==> src/rtl/reg_file_sb.sv <==
// reg_file_sb: register file with same-cycle write bypass, a link-register
// write path, a registered PC-redirect pulse and a pending-write scoreboard.
//
// Ports:
//   clk, reset                 clock, synchronous active-high reset
//   rd_addr_a/b, rd_data_a/b   two combinational read ports (with bypass)
//   rd_busy_a/b                operand has a pending write (stall request)
//   pc_val                     PC value returned on reads of PC_IDX
//   wr_en, wr_addr, wr_data    writeback port
//   link_en, link_data         return-address write into LR_IDX
//   claim_en, claim_addr       reserve a destination for a future write
//   claim_err                  registered pulse: claim hit a busy register
//   wr_to_pc, pc_wr_data       registered pulse + data for writes to PC_IDX
//   busy_cnt                   number of registers currently busy
module reg_file_sb #(
    parameter int unsigned DATA_W = 32,
    parameter int unsigned ADDR_W = 4,
    parameter int unsigned PC_IDX = (2 ** ADDR_W) - 1,
    parameter int unsigned LR_IDX = (2 ** ADDR_W) - 2
) (
    input  logic              clk,
    input  logic              reset,
    input  logic [ADDR_W-1:0] rd_addr_a,
    input  logic [ADDR_W-1:0] rd_addr_b,
    output logic [DATA_W-1:0] rd_data_a,
    output logic [DATA_W-1:0] rd_data_b,
    output logic              rd_busy_a,
    output logic              rd_busy_b,
    input  logic [DATA_W-1:0] pc_val,
    input  logic              wr_en,
    input  logic [ADDR_W-1:0] wr_addr,
    input  logic [DATA_W-1:0] wr_data,
    input  logic              link_en,
    input  logic [DATA_W-1:0] link_data,
    input  logic              claim_en,
    input  logic [ADDR_W-1:0] claim_addr,
    output logic              claim_err,
    output logic              wr_to_pc,
    output logic [DATA_W-1:0] pc_wr_data,
    output logic [ADDR_W:0]   busy_cnt
);

    localparam int unsigned NUM_REGS = 2 ** ADDR_W;
    localparam int unsigned CNT_W    = ADDR_W + 1;
    localparam logic [ADDR_W-1:0] PC_A = ADDR_W'(PC_IDX);
    localparam logic [ADDR_W-1:0] LR_A = ADDR_W'(LR_IDX);

    logic [DATA_W-1:0]   regs [NUM_REGS];
    logic [NUM_REGS-1:0] busy;
    logic [NUM_REGS-1:0] busy_next;
    logic [CNT_W-1:0]    cnt_next;
    logic                claim_err_next;
    logic                pc_write;

    // Read priority: PC alias, then writeback bypass, then link bypass, then array.
    function automatic logic [DATA_W-1:0] read_port(input logic [ADDR_W-1:0] addr);
        logic [DATA_W-1:0] data;
        if (addr == PC_A)                  data = pc_val;
        else if (wr_en && wr_addr == addr) data = wr_data;
        else if (link_en && addr == LR_A)  data = link_data;
        else                               data = regs[addr];
        return data;
    endfunction

    always_comb begin
        rd_data_a = read_port(rd_addr_a);
        rd_data_b = read_port(rd_addr_b);
    end

    // A same-cycle writeback resolves the hazard through the bypass.
    assign rd_busy_a = busy[rd_addr_a] && !(wr_en && wr_addr == rd_addr_a) && (rd_addr_a != PC_A);
    assign rd_busy_b = busy[rd_addr_b] && !(wr_en && wr_addr == rd_addr_b) && (rd_addr_b != PC_A);

    assign pc_write = wr_en && (wr_addr == PC_A);

    // Next busy vector: write clears first, so a same-cycle claim re-sets it.
    always_comb begin
        busy_next = busy;
        if (wr_en) begin
            busy_next[wr_addr] = 1'b0;
        end
        if (claim_en && claim_addr != PC_A) begin
            busy_next[claim_addr] = 1'b1;
        end
        cnt_next = '0;
        for (int unsigned i = 0; i < NUM_REGS; i++) begin
            cnt_next = cnt_next + CNT_W'(busy_next[i]);
        end
        claim_err_next = claim_en && (claim_addr != PC_A) && busy[claim_addr]
                         && !(wr_en && wr_addr == claim_addr);
    end

    // State update; writeback is applied after link so wr_data wins on LR_IDX.
    always_ff @(posedge clk) begin
        if (reset) begin
            for (int unsigned i = 0; i < NUM_REGS; i++) begin
                regs[i] <= '0;
            end
            busy       <= '0;
            busy_cnt   <= '0;
            claim_err  <= 1'b0;
            wr_to_pc   <= 1'b0;
            pc_wr_data <= '0;
        end else begin
            if (link_en) begin
                regs[LR_A] <= link_data;
            end
            if (wr_en && wr_addr != PC_A) begin
                regs[wr_addr] <= wr_data;
            end
            busy      <= busy_next;
            busy_cnt  <= cnt_next;
            claim_err <= claim_err_next;
            wr_to_pc  <= pc_write;
            if (pc_write) begin
                pc_wr_data <= wr_data;
            end
        end
    end

endmodule

==> config.mk <==
export PLATFORM = ihp-sg13g2
export DESIGN_NAME = reg_file_sb
export DESIGN_NICKNAME = d
export VERILOG_FILES = /design/src/rtl/reg_file_sb.sv
export SDC_FILE = /design/constraint.sdc
export NUM_CORES = 1
export LEC_CHECK = 0
export BUFFER_PORTS_ARGS = -buffer_cell sg13g2_buf_1
export CORE_MARGIN = 35
export CORE_UTILIZATION = 45
export DETAILED_ROUTE_END_ITERATION = 10
export REMOVE_ABC_BUFFERS = 1
export SLEW_MARGIN = 20
export SYNTH_ARGS = -nofsm -noshare
export SYNTH_HDL_FRONTEND = slang
export SYNTH_SLANG_ARGS = --single-unit
==> constraint.sdc <==
create_clock -name clk -period 3.9 [get_ports clk]
set_input_delay 0.78 -clock clk [delete_from_list [all_inputs] [get_ports clk]]
set_output_delay 0.78 -clock clk [all_outputs]
set_load 0.1 [all_outputs]
# --- Word level (Yosys, flattened, before mapping) ---
# Memories as Yosys holds them, arrays and structs flattened.
# Cells that the tools add are included.
op_classes:
  add_sub_neg: 15
  mul: 0
  div_mod_pow: 0
  magnitude_cmp: 6
  eq_ne: 13
  shifts: 0
  muxes: 30
  bitwise: 7
  n_reduce_logical: 20
op_table:
  columns: ["operator", "count"]
  rows:
  - ["32-bit 2-to-1 mux", 8]
  - ["5-bit by 1-bit adder with 5-bit output", 11]
  - ["16-bit 2-to-1 mux", 2]
  - ["32-bit OR reduction", 1]
  - ["4-bit == test, second input constant", 5]
  - ["4-bit by 5-bit < comparator with 1-bit output, second input constant", 4]
  - ["16-bit AND", 1]
  - ["1-bit logical AND", 16]
  - ["4-bit inequality test, second input constant", 4]
  - ["16-bit NOT", 1]
  - ["16-bit bitwise OR", 1]
  - ["1-bit 2-to-1 mux", 14]
  - ["1-bit binary-select mux with 4-bit select", 3]
  - ["4-bit == test", 3]
  - ["1-bit demux with 4-bit select", 2]
  - ["4-bit by 1-bit greater-or-equal comparator with 1-bit output, second input constant", 2]
  - ["4-bit by 1-bit adder with 5-bit output", 1]
  - ["3-bit by 1-bit adder with 4-bit output", 1]
  - ["4-bit == test, first input constant", 1]
  - ["4-bit 2-to-1 mux", 1]
  - ["2-bit by 1-bit adder with 3-bit output", 1]
  - ["1-bit logical NOT", 3]
  - ["1-bit by 1-bit adder with 2-bit output", 1]
  - ["1-bit AND", 2]
  - ["2 further kinds", 2]
totals:
  reg_bits: 55
  latchBits: 0
  ram_bits: 512
  romBits: 0
  inputBits: 117
  out_inout_bits: 105
  mem_count: 1
mem_list:
  columns: ["memory", "words", "word_bits", "rd", "rd_clocked_by_memory_dff", "write_ports", "line_no", "source"]
  rows:
  - ["regs", 16, 32, 2, 0, 16, "48", "logic [DATA_W-1:0] regs [NUM_REGS];"]

# --- Depth between registers and ports, before layout ---
# Gate-level depths: netlist of the first run.
depth:
  depth_word: 24
  ltp_mapped: 20
  depth_no_buf: 12

# --- Least setup slack after synthesis of the first run ---
# Ideal clock, no wire load.
synth_timing:
  path_type: "input -> output"
  startpoint: "input rd_addr_b[0]"
  endpoint: "output rd_data_b[18]"
  arrival_time_ns: 2.761
  required_ns: 3.120
  slack_ns: 0.359
  stages: 9
  n_path_buf: 3
  cell_sequence: "buf_1 buf_1 buf_1 mux4_1 mux4_1 o21ai_1 nor2_1 a21oi_1 o21ai_1"
synth_via:
  elab_chain_len: 5
  word_cells_on_any_way: 9
  classes_between: "eq/ne: 3; mux: 3; reduce/logical: 2; memory: 1"
synth_rtl:
  columns: ["item", "line_no", "source"]
  rows:
  - ["from (decl)", "24", "input logic [ADDR_W-1:0] rd_addr_b,"]
  - ["branches (longest 4 deep; another with memory read 16 x 32 bit)", null, null]
  - ["32-bit 2-to-1 mux (*)", "58", "if (addr == PC_A) data = pc_val;"]
  - ["to (decl)", "26", "output logic [DATA_W-1:0] rd_data_b,"]
# Every way passes the cells marked *.

# --- Final worst setup path of the first run ---
layout_timing:
  startpoint: "input rd_addr_a[1]"
  endpoint: "output rd_data_a[4]"
layout_via:
  elab_chain_len: 5
  word_cells_on_any_way: 9
  classes_between: "eq/ne: 3; mux: 3; reduce/logical: 2; memory: 1"
layout_rtl:
  columns: ["item", "line_no", "source"]
  rows:
  - ["from (decl)", "23", "input logic [ADDR_W-1:0] rd_addr_a,"]
  - ["branches (longest 4 deep; another with memory read 16 x 32 bit)", null, null]
  - ["32-bit 2-to-1 mux (*)", "58", null]
  - ["to (decl)", "25", "output logic [DATA_W-1:0] rd_data_a,"]
# Marked as above.

==> flow_summary.toml, run 1 <==
[critical_path]
cp-endpoint = "rd_data_a[4]"
worst-path-max-fanout = 8
critPathLaunchType = "primary input"
r2r_cells = 11
cp-startpoint = "rd_addr_a[1]"
reg2reg_from = "busy[9]"
path_class = "primary input to output port"
critPathCaptureType = "output port"
worst_ep_arrival_time_ns = 2.70
cp.required_ns = 3.12
ff2ff_setup_slack_ns = 1.48
rr_endpoint = "busy_cnt[3]"

[timing]
setup_ws_ns = 0.416
max_freq_mhz = 287
tightest_slew_ns = 0.942
slew_headroom_pct = 62.4
setup_viol = 0
rsz0062_at_grt = "false"
timing.final.crit_period_ns = 3.48
slew_viol_final = 0
period_share_pct = 89.3
fin_worst_skew_ns = 0.00399
finalHoldViolCount = 0
fanout_violations = 1

[clock_network]
clkSlewWorstSetupHoldPaths_ns = 0.02
htree_levels = 4
cts_sinks = 535
cts_setup_buffers = 0
insertion_delay_ns = 0.35
hold_buffers = 0
cts_buffer_depth = 3
cts_made_buffers = 84
post_cts_resize_count = 0
root_buffer = "buf_16"
cts_tree = "built"

[global_routing]
grt_start_max_net_pins = 17
track_usage_pct = 10.7
grt.overflow.total = 0
grt_pass1_wl_um = 231000
grt_pass1_vias = 28300
antenna_found_initial = 2

[synthesis]
yosysSeqAreaShare_pct = 44.0
ys_seq_elements = 535
ys_types = 40
yosysWarnings = 1
syn_avg_cell_area_um2 = 16.7
synth_cells = 3560
synth_ff_type = "dfrbpq_1"
synth_area_um2 = 59500

[die]
die_area_um2 = 188000
initial_utilization_pct = 45.6
io_pins = 222
core_um2 = 130000
die_w_um = 434
core.rowCount = 95
die_h_um = 434
tapCellCount = 0

[finish]
layout.nets = 4611
final_cell_mix = "875 x nand2_1, 581 x buf_1, 535 x dfrbpq_1, 535 x tiehi, 475 x o21ai_1"
instances_no_fill = 4507
final_common_cell = "nand2_1"
area_growth_pct = 19.8
drive_gt1_share_pct = 6.10

[drt]
wl_per_cell_um = 35.5
ant_nets = 0
drc = 0
vias = 28800
dr_wl_metal4_um = 7380
wl_metal2_um = 78200
dr.pass1.iters = 5
vias_per_cell = 6.38
metal3_length_um = 74500
drt-total-wl_um = 160000
drtIter0Drc = 1966

[place]
place_congestion = 0.532
hpwl_um = 126000
place_ws_ns = 0.370
io_buffer_count = 221
dpl.cell_count = 4408

[status]
violations = "max-fanout violations"
outcome = "complete, but fails checks"

[pwr]
p_leak_uw = 4.10
powerDensity_nw_per_um2 = 201
peakVddDrop_mv = 9.51

[hold_path]
min_path_type = "flop to flop"
whs_path_depth = 2

[flow_run]
maxCapViolCount = 0
## kinds of logic (layout without fill, tap and decap cells)
kind of cell	after synthesis	count (layout)	share of synthesized area, %
mux	278	278	17.5
buf+inv	603	1015	7.30
simple gates	1192	1192	15.7
xor+xnor	21	21	0.512
other cells	1	536	0.0122
compound gates	930	930	15.0
flops	535	535	44.0
## cell type report
cell class / count / area, um^2
fill: 7095 / 59200
multi-input combinational: 2421 / 29000
sequential: 535 / 26200
timing repair buffer: 745 / 6890
clock buffer: 97 / 4400
tie: 535 / 3880
inverter: 172 / 936
clock inverter: 1 / 5.44
antenna: 1 / 5.44
## routing by layer
metal | vias to the layer above | part of all wire [%] | global-route usage [%]
Metal3 | 905 | 47 | 18.0
Metal4 | 8 | 4.6 | 0.403
Metal2 | 13400 | 49 | 25.1
Metal5 | - | 0.032 | 0
Metal1 | 14400 | - | -
## cells in the mapped netlist (4+ instances only)
| cell | n | share of area, % |
|---|---|---|
| nand2_1 | 875 | 11 |
| dfrbpq_1 | 535 | 44 |
| o21ai_1 | 475 | 7.2 |
| buf_1 | 388 | 4.7 |
| mux4_1 | 268 | 17 |
| a21oi_1 | 240 | 3.7 |
| inv_1 | 172 | 1.6 |
| a22oi_1 | 169 | 3.1 |
| nor2b_1 | 69 | 1.1 |
| and2_1 | 54 | 0.82 |
| nor2_1 | 45 | 0.55 |
| nor3_1 | 45 | 0.69 |
| a21o_1 | 36 | 0.77 |
| buf_2 | 23 | 0.35 |
| or2_1 | 20 | 0.30 |
| nand2b_1 | 17 | 0.26 |
| nand3_1 | 16 | 0.24 |
| xnor2_1 | 13 | 0.32 |
| buf_4 | 12 | 0.29 |
| mux2_1 | 10 | 0.30 |
| nand4_1 | 10 | 0.18 |
| a221oi_1 | 9 | 0.22 |
| and4_1 | 9 | 0.22 |
| xor2_1 | 8 | 0.20 |
| buf_8 | 7 | 0.28 |
| nand3b_1 | 7 | 0.15 |
| or3_1 | 6 | 0.13 |
| nand2b_2 | 4 | 0.098 |
## through the flow
stage               util [%]  hold WS [ns]  setup TNS [ns]  cell area [um^2]  total power (uW)
global route            54.6         0.310               0             71300             14600
finish                  54.6         0.293               0             71300             14300
global placement        51.3         0.284               0             66900              8960
floorplan                  -         0.281         -237.24             60000              8360
detailed placement      51.3         0.290               0             66900              8970
CTS                     54.6         0.297               0             71300             14300
## worst min-delay path by stage
stage              startpoint  slack (ns)             end
4_1_cts        pc_wr_data[22]        0.30  pc_wr_data[22]
6_report       pc_wr_data[28]        0.29  pc_wr_data[28]
3_5_place_dp   pc_wr_data[22]        0.29  pc_wr_data[22]
2_1_floorplan      regs[1][0]        0.28      regs[1][0]
3_3_place_gp    pc_wr_data[0]        0.28   pc_wr_data[0]
5_1_grt         pc_wr_data[2]        0.31   pc_wr_data[2]
## sequential cells by signal, indices dropped and copies added, names as in the netlist
name        flops
regs          480
pc_wr_data     32
busy           16
busy_cnt        5
claim_err       1
wr_to_pc        1
## critical path, cell delays in order
cell,delay (ns)
buf_1,0.18
buf_1,0.24
buf_2,0.20
buf_1,0.24
buf_1,0.20
mux4_1,0.13
mux4_1,0.17
nand2_1,0.10
a21oi_1,0.11
a21oi_1,0.05
o21ai_1,0.15
buf_8,0.15
## where the power goes
group,switching (uW),internal (uW)
clock network,1810,3610
registers,46.5,7550
logic,772,564
Note: power is estimated with default switching activity, not from simulation.
==> run 2, diff against run 1 <==
CORE_MARGIN = default   (was 35)
==> run 2 against run 1 <==
- the run still ends with max-fanout violations unresolved
- global-route usage up 1.7 points
- worst hold slack better by 0.00085 ns
- via count up 0.29%
- clock skew about the same
- combinational power about the same
- register-to-register slack about the same
- final cell count up 0.73%
- final area up 0.21%
- critical path depth down 2
- utilization up 0.11 points
- largest cell class unchanged
==> flow_summary.toml, run 2 (same netlist as run 1, synthesis figures left out) <==
[timing]
setup_viol = 0
period_share_pct = 93.5
whs_ns = 0.294
slew_headroom_pct = 61.0
timing.final.crit_period_ns = 3.65
finalHoldViolCount = 0
rsz0062_at_grt = "false"
fin_worst_skew_ns = 0.00418
slew_viol_final = 0
fanout_violations = 1
tightest_slew_ns = 0.978
max_freq_mhz = 274

[critical_path]
slowest_stage = "buf_1"
ff2ff_setup_slack_ns = 1.48
worst_ep_arrival_time_ns = 2.87
critPathBufInv = 5
r2r_cells = 11
reg2reg_from = "busy[7]"
worst-path-max-fanout = 8
critPathLaunchType = "primary input"
critPathCaptureType = "output port"
crit_top_cell = "buf_1"
path_class = "primary input to output port"
critical-path-max-stage-delay_ns = 0.36
path_delay_family = "buffers and inverters"
cp.required_ns = 3.12
path_cells = "buf_1, buf_1, xnor2_1, nand3_1, nor3_1, buf_2, buf_1, a21oi_1, o21ai_1, buf_8"
rr_endpoint = "busy_cnt[3]"

[finish]
reg.largest.list = "regs x480, pc_wr_data x32, busy x16"
fill_cells = 7111
layout.nets = 4645
drive_gt1_share_pct = 5.73
stdcell_area_um2 = 71500
area_growth_pct = 20.0
final_common_cell = "nand2_1"
final_cell_mix = "875 x nand2_1, 630 x buf_1, 535 x dfrbpq_1, 535 x tiehi, 475 x o21ai_1"
regMostFlops = "regs"
n_antenna_cell = 0
largest_reg_flops = 480

[global_routing]
track_usage_pct = 12.4
grt_start_max_net_pins = 17
grt_pass1_wl_um = 225000
antenna_found_initial = 0
grt.overflow.total = 0
grt_pass1_vias = 28600

[clock_network]
hold_buffers = 0
cts_made_buffers = 84
cts_tree = "built"
htree_levels = 4
cts_setup_buffers = 0
post_cts_resize_count = 0
insertion_delay_ns = 0.34
root_buffer = "buf_16"
cts_buffer_depth = 3
cts_sinks = 535
clkSlewWorstSetupHoldPaths_ns = 0.03

[pwr]
powerDensity_nw_per_um2 = 201
p_leak_uw = 4.08
peakVddDrop_mv = 7.29

[hold_path]
hold_end = "pc_wr_data[16]"
min_path_type = "flop to flop"
hold_path_startpoint = "pc_wr_data[16]"
whs_path_depth = 2

[die]
initial_utilization_pct = 45.6
die_h_um = 399
core_um2 = 130000
io_pins = 222
die_area_um2 = 159000
die_w_um = 399
core.rowCount = 95
tapCellCount = 0

[place]
place_congestion = 0.506
hpwl_um = 122000
io_buffer_count = 221
placedInstanceArea_um2 = 67000

[status]
outcome = "complete, but fails checks"
violations = "max-fanout violations"

[flow_run]
maxCapViolCount = 0

[drt]
vias_per_cell = 6.36
drc = 0
drtIter0Drc = 1730
wl_per_cell_um = 34.1
ant_nets = 0
drt-total-wl_um = 155000
dr.pass1.iters = 5
vias = 28900
-- run 2: cell count changes in the layout (fill, tap and decap cells not counted) --
cell / delta
buf_2: -11
buf_1: +49
antennanp: -1
buf_4: +1
buf_8: -5
-- run 2: stage by stage --
stage / setup TNS [ns] / power, uW / cells / setup WS (ns) / util (%)
after global placement: 0 / 8960 / 4442 / 0.121 / 51.4
after detailed placement: 0 / 8960 / 4442 / 0.171 / 51.4
after CTS: 0 / 14300 / 4540 / 0.168 / 54.8
after global routing: 0 / 14600 / 4540 / 0.0118 / 54.8
after floorplan: -237.24 / 8360 / 3663 / -2.38 / -
final: 0 / 14400 / 4540 / 0.254 / 54.8
-- run 2: worst register-to-register path, stage delays in order, from the launching register on --
cell	delay (ns)
dfrbpq_1	0.27
o21ai_1	0.16
a221oi_1	0.23
or3_1	0.15
nand3_1	0.19
a22oi_1	0.23
or4_1	0.17
and4_2	0.17
xnor2_1	0.11
a221oi_1	0.33
and4_1	0.25
nor4_2	0.05
-- run 2: final cells by class --
class / instances / area, um^2 / share of cell area [%]
Sequential cell: 535 / 26200 / 36.7
Multi-Input combinational cell: 2421 / 29000 / 40.6
Tie cell: 535 / 3880 / 5.43
Clock inverter: 1 / 5.44 / 0.00762
Inverter: 172 / 936 / 1.31
Clock buffer: 97 / 4400 / 6.16
Timing Repair Buffer: 779 / 7040 / 9.85
-- run 2: per-layer routing --
layer | GRT usage [%] | wire (um) | vias up
Metal1 | - | - | 14500
Metal2 | 28.6 | 75000 | 13400
Metal3 | 20.9 | 72100 | 921
Metal4 | 0.758 | 7640 | 17
Metal5 | 0.0385 | 243 | -
-- run 2: power by group --
group	switching, uW	total, uW	internal [uW]
combinational	767	1330	564
sequential	47.9	7590	7550
clock	1810	5430	3610
total	2630	14400	11700
-- run 2: how the worst max path moves through the flow --
stage / startpoint / end / slack (ns) / depth (start not counted)
final: wr_addr[3] / rd_data_b[31] / 0.25 / 10
after global routing: wr_addr[3] / rd_data_b[19] / 0.01 / 10
after CTS: wr_addr[3] / rd_data_b[19] / 0.17 / 10
after detailed placement: wr_addr[3] / rd_data_b[19] / 0.17 / 10
after global placement: wr_addr[3] / rd_data_b[31] / 0.12 / 10
after floorplan: reset / regs[2][0] / -2.38 / 5
